`config.mk`:
```
export PLATFORM = ihp-sg13g2
export DESIGN_NAME = aes_round_sequencer
export DESIGN_NICKNAME = d
export VERILOG_FILES = /design/src/rtl/aes_round_sequencer.sv
export SDC_FILE = /design/constraint.sdc
export NUM_CORES = 1
export LEC_CHECK = 0
export BUFFER_PORTS_ARGS = -buffer_cell sg13g2_buf_4
export CAP_MARGIN = 30
export CORE_MARGIN = 20
export CORE_UTILIZATION = 40
export CTS_CLUSTER_DIAMETER = 50
export DETAILED_ROUTE_END_ITERATION = 6
export PLACE_DENSITY_LB_ADDON = 0.2
export SYNTH_ARGS = -nofsm -noshare
export SYNTH_HDL_FRONTEND = slang
export SYNTH_SLANG_ARGS = --single-unit
```
`constraint.sdc`:
```
create_clock -name clk -period 1.8 [get_ports clk]
set_input_delay 0.09 -clock clk [delete_from_list [all_inputs] [get_ports clk]]
set_output_delay 0.09 -clock clk [all_outputs]
set_load 0.01 [all_outputs]
```
`src/rtl/aes_round_sequencer.sv`:
```
// Round-sequencing controller for an iterative AES datapath: walks the key-schedule /
// SubBytes / ShiftRows / MixColumns / AddRoundKey steps for 10, 12 or 14 rounds.
module aes_round_sequencer #(
    parameter int KEY_BITS       = 128,
    parameter bit ENABLE_DECRYPT = 1'b1
) (
    input  logic       clk,
    input  logic       reset,
    input  logic       start,
    input  logic       decrypt,
    input  logic       abort,
    output logic       ready,
    output logic       busy,
    output logic       inv,
    output logic [2:0] step,
    output logic [3:0] round,
    output logic       last_round,
    output logic       done
);

    localparam int         NR   = 6 + KEY_BITS / 32;
    localparam logic [3:0] NR_L = 4'(NR);

    typedef enum logic [2:0] {
        S_IDLE, S_ARK0, S_KEY, S_SUB, S_SHIFT, S_MIX, S_ARK, S_DONE
    } state_t;

    state_t     state_q, state_d;
    logic [3:0] round_q, round_d;
    logic       inv_q, inv_d;
    logic       ready_q, ready_d;
    logic       busy_q, busy_d;
    logic       done_q, done_d;
    logic       last_q, last_d;
    logic [2:0] step_q, step_d;

    function automatic logic [2:0] step_code(input state_t s);
        case (s)
            S_KEY:          return 3'd1;
            S_SUB:          return 3'd2;
            S_SHIFT:        return 3'd3;
            S_MIX:          return 3'd4;
            S_ARK0, S_ARK:  return 3'd5;
            S_DONE:         return 3'd6;
            default:        return 3'd0;
        endcase
    endfunction

    // NOTE: every signal gets a default before the case so no path leaves one unassigned (no latches).
    always_comb begin
        state_d = state_q;
        round_d = round_q;
        inv_d   = inv_q;

        case (state_q)
            S_IDLE: begin
                round_d = 4'd0;
                if (start) begin
                    inv_d   = decrypt & ENABLE_DECRYPT;
                    round_d = (decrypt & ENABLE_DECRYPT) ? NR_L : 4'd0;
                    state_d = S_ARK0;
                end
            end
            S_ARK0:  state_d = S_KEY;
            S_KEY:   state_d = inv_q ? S_SHIFT : S_SUB;
            S_SUB:   state_d = inv_q ? S_ARK : S_SHIFT;
            S_SHIFT: begin
                if (inv_q)                 state_d = S_SUB;
                else if (round_q == NR_L)  state_d = S_ARK;
                else                       state_d = S_MIX;
            end
            S_MIX:   state_d = inv_q ? S_KEY : S_ARK;
            S_ARK: begin
                if (inv_q) state_d = (round_q == 4'd0) ? S_DONE : S_MIX;
                else       state_d = (round_q == NR_L) ? S_DONE : S_KEY;
            end
            S_DONE: begin
                state_d = S_IDLE;
                round_d = 4'd0;
            end
            default: begin
                state_d = S_IDLE;
                round_d = 4'd0;
                inv_d   = 1'b0;
            end
        endcase

        // The round index moves only when KEY is entered; the exit conditions above keep it in 0..NR.
        if (state_d == S_KEY && state_q != S_KEY)
            round_d = inv_q ? round_q - 4'd1 : round_q + 4'd1;

        if (abort && state_q != S_IDLE && state_q != S_DONE) begin
            state_d = S_IDLE;
            round_d = 4'd0;
        end

        // Outputs are decoded from the next state so they register alongside it.
        ready_d = (state_d == S_IDLE);
        busy_d  = (state_d != S_IDLE) && (state_d != S_DONE);
        done_d  = (state_d == S_DONE);
        step_d  = step_code(state_d);
        last_d  = (state_d != S_IDLE) && (inv_d ? (round_d == 4'd0) : (round_d == NR_L));
    end

    // NOTE: sequential state uses non-blocking assignments so all flops update from pre-edge values.
    always_ff @(posedge clk or posedge reset) begin
        if (reset) begin
            state_q <= S_IDLE;
            round_q <= 4'd0;
            inv_q   <= 1'b0;
            ready_q <= 1'b1;
            busy_q  <= 1'b0;
            done_q  <= 1'b0;
            last_q  <= 1'b0;
            step_q  <= 3'd0;
        end else begin
            state_q <= state_d;
            round_q <= round_d;
            inv_q   <= inv_d;
            ready_q <= ready_d;
            busy_q  <= busy_d;
            done_q  <= done_d;
            last_q  <= last_d;
            step_q  <= step_d;
        end
    end

    assign ready      = ready_q;
    assign busy       = busy_q;
    assign inv        = inv_q;
    assign step       = step_q;
    assign round      = round_q;
    assign last_round = last_q;
    assign done       = done_q;

endmodule

```
# Word-level counts from Yosys, hierarchy flattened
# Index checks and enable logic that the tools add are counted.
# classes
n_mux	21
div_mod_pow	0
n_mul	0
bitwise_logic	0
n_reduce_logical	12
order_cmp	0
n_shift	0
add_sub_neg	2
n_eq_ne	20
# ops
cell	count
3-bit == test (second input constant)	8
3-bit case mux with 8 select lines	1
3-bit 2-to-1 mux	7
4-bit 2-to-1 mux	5
3-bit case mux with 6 select lines	1
3-bit by 2-bit == test with 1-bit output (second input constant)	5
4-bit == test (second input constant)	2
4-bit zero test	2
4-bit case mux with 2 select lines	1
3-bit by 1-bit == test with 1-bit output (second input constant)	2
3-bit zero test	2
2-bit 2-to-1 mux	3
3-bit != test (second input constant)	2
3-bit nonzero test	2
1-bit logical AND	5
4-bit by 1-bit adder with 4-bit output (second input constant)	1
4-bit by 1-bit subtractor with 4-bit output (second input constant)	1
1-bit 2-to-1 mux	3
3-bit by 2-bit != test with 1-bit output (second input constant)	1
2-bit OR reduction	1
# totals
latchBits	0
memories	0
register_bits	15
input_bits	5
rom_bits	0
word_cells	63
output_inout_bits	12
mem_bits_rw	0

# Depth between registers and ports, before layout
# Gate-level depths: netlist of the first run.
# logic_depth
depth_word	11
ltp_mapped	9
mapped_depth_nobuf	7

# Least setup slack after synthesis of the first run
# No wires, ideal clock.
# synth_path
path_kind	flip-flop to flip-flop
start	register round_q[1], in the netlist round[1]
end	register last_q, in the netlist last_round
path_slack_ps	335
required_time_ps	1680
n_path_buf	1
setup_time_ps	120
stages_incl_launch_ff	9
t_arrival_ps	1345
period_less_slack_ps	1465
path_cell_list	dfrbpq_1 > buf_16 > nor3_2 > nand3_1 > a221oi_1 > and2_2 > o21ai_1 > mux2_1 > and4_1
# synth_between
elab_chain_len	11
elab_cells_between_ends	22
cone_classes	add/sub (2); eq/ne (3); mux (12); reduce/logical (5)
# synth_rtl
element	line_no	rtl
start: declaration	29	logic [3:0] round_q, round_d;
start signal: assignment	118	round_q <= round_d;
4-bit == test / 4-bit zero test (equally long branches)	69, 75, 74	
3-bit 2-to-1 mux (tied with other cells)	75	else state_d = (round_q == NR_L) ? S_DONE : S_KEY;
3-bit 2-to-1 mux (on tied branches)	74, 68	
3-bit case mux with 8 select lines	55	case (state_q)
3-bit by 2-bit == test with 1-bit output	89	if (state_d == S_KEY && state_q != S_KEY)
1-bit logical AND	89	
4-bit 2-to-1 mux *	89	
4-bit 2-to-1 mux *	92	if (abort && state_q != S_IDLE && state_q != S_DONE) begin
named net round_d[3]	29	
4-bit == test / 4-bit zero test (equally long branches)	102	last_d = (state_d != S_IDLE) && (inv_d ? (round_d == 4'd0) : (round_d == NR_L));
1-bit 2-to-1 mux *	102	
1-bit logical AND *	102	
named net last_d	34	logic last_q, last_d;
end signal: assignment	123	last_q <= last_d;
end: declaration	34	
# The timed path passes the listed nets; every way through them passes the cells marked *.

# Worst setup path in the final report of the first run
# layout_path
start	register round_q[2], in the netlist round[2]
end	register last_q, in the netlist last_round
# layout_between
elab_chain_len	11
elab_cells_between_ends	22
cone_classes	add/sub (2); eq/ne (3); mux (12); reduce/logical (5)
# layout_rtl
element	line_no
4-bit == test / 4-bit zero test (equally long branches)	69, 75, 74
3-bit 2-to-1 mux (tied with other cells)	75
3-bit 2-to-1 mux (on tied branches)	74, 68
3-bit case mux with 8 select lines	55
3-bit by 2-bit == test with 1-bit output	89
1-bit logical AND	89
4-bit 2-to-1 mux	89
4-bit 2-to-1 mux	92
4-bit == test / 4-bit zero test (equally long branches)	102
1-bit 2-to-1 mux	102
1-bit logical AND *	102
named net last_d	34
# Marks and branches as above.

==> results of run 1 <==
[synthesized netlist by cell type, drive strengths merged]
cell,instances,area share [%]
dfrbpq,15,39
nand2,11,4.3
a22oi,2,1.2
a21oi,9,4.7
or2,2,1.1
and3,1,0.68
xor2,1,0.78
and4,1,0.78
a21o,5,3.4
nand2b,6,2.9
or3,1,0.78
xnor2,4,3.1
nand3b,2,1.4
nand3,6,2.9
mux2,4,4.0
o21ai,9,4.4
and2,9,4.5
nor2b,4,1.9
nand4,4,2.3
buf,6,6.9
a221oi,2,1.6
nor2,6,2.3
nor3,4,2.3
inv,9,2.6
[power by group through the flow]
| stage | Sequential [W] | Clock [W] | Combinational, W |
|---|---|---|---|
| after floorplan | 0.000702 | 0 | 0.000666 |
| after global placement | 0.000711 | 0 | 0.000835 |
| after detailed placement | 0.000714 | 0 | 0.000834 |
| after CTS | 0.000707 | 0.000134 | 0.000839 |
| after global routing | 0.000720 | 0.000147 | 0.000935 |
| final | 0.000706 | 0.000130 | 0.000834 |
[layer usage]
| layer | global-route usage (%) | routed length, µm | vias to the layer above |
|---|---|---|---|
| Metal1 | - | - | 483 |
| Metal2 | 10.60 | 1617 | 429 |
| Metal3 | 7.259 | 1620 | 34 |
| Metal4 | 0 | 166 | 0 |
| Metal5 | 0 | 0 | - |
[kinds of logic after synthesis]
family / count (synthesis)
and+or+nand+nor: 57
AOI/OAI and AO/OA: 27
DFF: 15
buffers and inverters: 15
xor gates and xnor gates: 5
muxes: 4
[state kept, by name, indices dropped and copies added, names as in the netlist]
register / count
round: 4
state_q: 3
step: 3
busy: 1
done: 1
inv: 1
last_round: 1
ready: 1
[worst paths after layout]
path / from / endpoint / slack (ps) / cells past startpoint
worst max-delay path: round[2] / last_round / 220 / 8
worst min-delay path: abort / state_q[2] / 120 / 2
worst max register to register: round[2] / last_round / 220 / 8
worst min register to register: round[0] / round[0] / 380 / 2
max in group asynchronous: reset / step[2] / 1320 / 3
min in group asynchronous: reset / state_q[0] / 210 / 2
[final cells by class]
| class | instances | area (µm²) | share of cell area [%] |
|---|---|---|---|
| clock buffers | 5 | 45.36 | 2.157 |
| clock inverters | 1 | 5.443 | 0.2588 |
| inverters | 9 | 48.99 | 2.330 |
| multi-input cells | 93 | 956.2 | 45.47 |
| flip-flops and latches | 15 | 734.8 | 34.94 |
| repair buffers | 27 | 312.1 | 14.84 |
[stage by stage]
stage	hold WS, ps	std cells	area, µm²
2_1_floorplan	174.5	123	1869
3_3_place_gp	301.6	144	2052
3_5_place_dp	307.2	144	2052
4_1_cts	115.7	150	2103
5_1_grt	122.2	150	2103
6_report	121.7	150	2103
[worst max-delay path, cell delays in order, from the launching register on]
cell and delay, ps:
dfrbpq_1 260, nor2_1 230, a21oi_1 110, a221oi_1 160
buf_1 170, nand4_1 180, a21oi_2 100, mux2_1 100
and4_1 150
==> run_results.csv, run 1 <==
group,metric,value,unit
die,nWellTaps,0,
synthesis,yosys_warnings,1,
die,die_y,108.4,µm
outcome,status,"finished, final reports clean",
power,p_int,0.001095,W
synthesis,netlist-cell-type-count,32,
timing,fin_crit,1584,ps
power,p_sw,0.0005753,W
cells_and_area,final_common_cell,"buf_4",
clock_tree,clk_pin_slew,60,ps
clock_tree,clk_path_buf_depth,2,
die,row_count,17,
cells_and_area,synthToLayoutAreaGrowth,12.52,%
hold_path,hold_class,"in -> reg",
synthesis,synth_area,1869,µm²
detailed_routing,viasPerCell,6.307,
synthesis,synthMuxAreaShare,3.981,%
global_routing,gr-total-overflow,0,
cells_and_area,layout.nets,156,
die,coreArea,4380,µm²
detailed_routing,drt_iter0_markers,72,
clock_tree,ctsRootBufferMaster,"buf_2",
timing,rsz0062_at_grt,"no",
clock_tree,cts_made_buffers,5,
power,finalPower,0.001670,W
power,seq_power_share,42.3,%
timing,setup_viol,0,
clock_tree,cts_setup_buffers,0,
timing,setup_ws,215.7,ps
detailed_routing,antenna_left,0,
timing,drv_fanout,0,
synthesis,synth_compound_area_share,15.14,%
worst_setup_path,cp-end-kind,"flop",
clock_tree,holdBufCountCts,0,
job,maxCapViolations,0,
cells_and_area,final_cell_mix,"buf_4 (16), dfrbpq_1 (15), nand2_1 (11), buf_1 (11), inv_1 (10)",
detailed_routing,remaining_drc_errors,0,
die,die_area,11740,µm²
placement,dpl.hpwl,2.769,mm
synthesis,synth-seq-cells,15,
cells_and_area,n_antenna_cell,0,
timing,timing.final.max_slew_violations,0,
detailed_routing,wl_per_cell,22.70,µm
clock_tree,cts_resized,0,
clock_tree,clkLatencyLatePin,180,ps
detailed_routing,vias,946,
clock_tree,cts_tree,"built",
synthesis,synth_cells,123,
power,power_per_cell_area,794.2,nW/µm²
worst_setup_path,critical_path_class,"reg -> reg",
timing,skew,12.99,ps
cells_and_area,post-route-util,48.01,%
die,ios,17,
timing,fmax,631.2,MHz
synthesis,syn-num-nets,128,
timing,fin_crit_sh,88.02,%
timing,hold_viol,0,
worst_setup_path,critPathRequiredTime,1860,ps
power,peakVddDrop,5.451,mV
global_routing,grt_first_pass_wirelength,5.760,mm
synthesis,seq_area_frac_synth,39.32,%
power,comb_power_share,49.9,%
timing,slew_headroom,87.60,%
detailed_routing,drt_first_pass_iters,4,
timing,worst_pin_slew,310.9,ps
timing,setup_tns,0,ps
cells_and_area,num-fill-cells,273,
clock_tree,htreeDepth,2,
die,floorplan.die.width,108.4,µm
cells_and_area,drive_above_1_share,18.00,%
synthesis,post_synth_and_or_nand_nor_area_fraction,28.16,%
power,leakage,150.1,nW
synthesis,syn_avg_cell_area,15.19,µm²
global_routing,antenna_found_initial,0,
clock_tree,clock-sinks,15,
worst_setup_path,cp_max_fo,7,
placement,routabilityCongestion,0.4932,
power,clkPwrFrac,7.8,%
global_routing,grt_max_degree,9,
worst_setup_path,crit_arrival,1640,ps
placement,place_ws,265.4,ps
global_routing,grt_pass1_vias,929,
placement,portBuffers,16,
global_routing,grt_usage,4.362,%
synthesis,synth_comb_area_leader,"simple AND/OR/NAND/NOR gates",
die,start_util,42.67,%
synthesis,synthXorXnorAreaFrac,3.884,%
detailed_routing,wirelength,3.405,mm
worst_setup_path,critical_path.startpoint_type,"flop",
power,swShare,34.45,%
Note: power is estimated with default switching activity, not from simulation.
==> inputs of run 2 (changes only) <==
- clock period: 1.8 -> 1.39 ns (I/O delays scaled with it)
==> run 2 against run 1 <==
The flow now finishes with violations (setup timing). Sequential share of layout area fell by 3.5 points. Critical path depth stayed put. Wire length is 17% higher. Flip-flop and latch count unchanged. Clock power is 55% higher. Setup slack worse by 250 ps. First-iteration DRC count fell by 4.2%. Design area increased by 12%. Cell count increased by 15%. Via count increased by 12%. Sequential power increased by 30%. Critical path type unchanged. Critical endpoint unchanged. Highest routed layer unchanged.
==> run_results.csv, run 2 (same netlist as run 1, synthesis figures left out) <==
group,metric,value,unit
placement,portBuffers,16,
timing,hold_viol,0,
clock_tree,cts_made_buffers,5,
worst_setup_path,critPathCapture,"last_round",
detailed_routing,drt_iter0_markers,69,
timing,slew_headroom,88.32,%
placement,place_inst,152,
cells_and_area,synthToLayoutAreaGrowth,26.50,%
global_routing,antenna_found_initial,0,
job,maxCapViolations,0,
timing,timing.final.max_slew_violations,0,
cells_and_area,largest_reg_flops,4,
worst_setup_path,critPathRequiredTime,1450,ps
hold_path,min_from,"abort",
cells_and_area,stdcell_area,2364,µm²
worst_setup_path,reg2reg_to,"last_round",
worst_setup_path,crit_start,"state_q[1]",
detailed_routing,drt_first_pass_iters,4,
outcome,failed_checks,"setup timing",
worst_setup_path,cp_max_fo,8,
global_routing,gr-total-overflow,0,
die,start_util,42.67,%
clock_tree,ctsRootBufferMaster,"buf_2",
detailed_routing,vias,1057,
cells_and_area,n_antenna_cell,0,
clock_tree,clk_pin_slew,70,ps
clock_tree,clock-sinks,15,
worst_setup_path,crit_path_max_incr_delay,240,ps
cells_and_area,final_cell_mix,"buf_1 (28), buf_4 (16), inv_1 (10), nand2_1 (10), dfrbpq_1 (10)",
worst_setup_path,crit_family,"simple AND/OR/NAND/NOR gates",
worst_setup_path,cp.buffers_inverters,1,
placement,dpl.hpwl,2.957,mm
global_routing,grt_pass1_vias,1040,
cells_and_area,layout.nets,177,
power,peakVddDrop,12.64,mV
outcome,status,"finished with violations",
cells_and_area,drive_above_1_share,28.32,%
die,coreArea,4380,µm²
timing,setup_viol,1,
placement,post_dp_cell_area,2119,µm²
clock_tree,clkLatencyLatePin,190,ps
die,floorplan.die.width,108.4,µm
worst_setup_path,reg2reg_slack,-30,ps
global_routing,grt_first_pass_wirelength,6.472,mm
worst_setup_path,critical_path.startpoint_type,"flop",
clock_tree,htreeDepth,2,
detailed_routing,viasPerCell,6.110,
timing,drv_fanout,0,
cells_and_area,layoutNonFillerInstCount,173,
die,die_area,11740,µm²
timing,setup_tns,-30.27,ps
detailed_routing,remaining_drc_errors,0,
die,die_y,108.4,µm
die,row_count,17,
global_routing,grt_max_degree,9,
detailed_routing,antenna_left,0,
worst_setup_path,cp-end-kind,"flop",
worst_setup_path,cp.depth,8,
placement,routabilityCongestion,0.4916,
timing,fin_crit_sh,102.2,%
timing,worst_pin_slew,293.0,ps
power,leakage,138.9,nW
worst_setup_path,crit_arrival,1480,ps
worst_setup_path,ff2ff_path_depth,8,
die,nWellTaps,0,
timing,fmax,704.1,MHz
clock_tree,cts_tree,"built",
timing,fin_crit,1420,ps
clock_tree,clk_path_buf_depth,2,
die,ios,17,
worst_setup_path,path_cells,"buf_1 > nor3_2 > nand3b_1 > nand4_1 > a21o_1 > a21oi_2 > mux2_1 > and4_1",
worst_setup_path,critical_path_class,"reg -> reg",
timing,skew,24.43,ps
hold_path,hold_class,"in -> reg",
detailed_routing,wirelength,3.996,mm
timing,setup_ws,-30.27,ps
cells_and_area,final_common_cell,"buf_1",
global_routing,grt_usage,4.855,%
worst_setup_path,r2r_start,"state_q[1]",
power,power_per_cell_area,1059,nW/µm²
worst_setup_path,slowest_stage,"dfrbpq_2",
timing,rsz0062_at_grt,"yes",
detailed_routing,wl_per_cell,23.10,µm
## run 2: cell count changes in the layout (fill, tap and decap cells not counted), moves of 2 or more
cell / delta
and2_1: -2
a21oi_2: +3
buf_2: +4
nor3_1: -2
and2_2: +2
buf_1: +17
dfrbpq_2: +5
nor3_2: +2
buf_8: +2
a21oi_1: -3
dfrbpq_1: -5
## run 2: worst reg2reg max path: stages, from the launching register on
cell and delay [ps]:
dfrbpq_2 240, buf_1 120, nor3_2 150, nand3b_1 140, nand4_1 180, a21o_1 170, a21oi_2 60, mux2_1 100
and4_1 130
## run 2: routing by layer
metal   global-route usage (%)  wire length (µm)  vias up
Metal5                       0                 0        -
Metal4                       0               147        0
Metal3                   7.588              1730       39
Metal2                   12.46              2119      484
Metal1                       -                 -      534
## run 2: per-stage QoR
stage	utilization (%)	power, W	setup slack (ps)	hold slack, ps
after floorplan	-	0.001775	17.98	154.0
after global placement	48.38	0.002056	-74.06	295.8
after detailed placement	48.38	0.002069	-85.23	295.0
after CTS	52.36	0.002409	1.305	115.1
after global routing	53.98	0.002667	-110.1	113.6
final	53.98	0.002503	-30.27	119.4
## run 2: worst min path at each step
stage | endpoint | slack (ps) | depth (start not counted)
6_report | round[2] | 120 | 3
5_1_grt | round[2] | 110 | 3
4_1_cts | round[2] | 120 | 3
3_5_place_dp | step[0] | 300 | 1
3_3_place_gp | busy | 300 | 1
2_1_floorplan | state_q[2] | 150 | 1
## run 2: repair_timing
item	4_1_cts	5_1_grt
pin swaps	3	8
hold endpoints to repair	0	0
hold buffers	0	0
setup buffers	10	5
setup endpoints to repair	1	7
resized for setup	5	12
## run 2: cell type report
| type | instances | area, µm² |
|---|---|---|
| timing repair buffer | 48 | 504.4 |
| sequential | 15 | 743.9 |
| inverter | 9 | 48.99 |
| clock inverter | 1 | 5.443 |
| multi-input combinational | 93 | 1002 |
| clock buffer | 7 | 59.88 |
| fill | 262 | 2016 |
## run 2: report_power, final
| part | internal [W] | total, W | switching, W |
|---|---|---|---|
| combinational | 0.000712 | 0.00139 | 0.000674 |
| clock | 0.0000896 | 0.000201 | 0.000111 |
| sequential | 0.000823 | 0.000917 | 0.0000934 |
| total | 0.00162 | 0.00250 | 0.000879 |
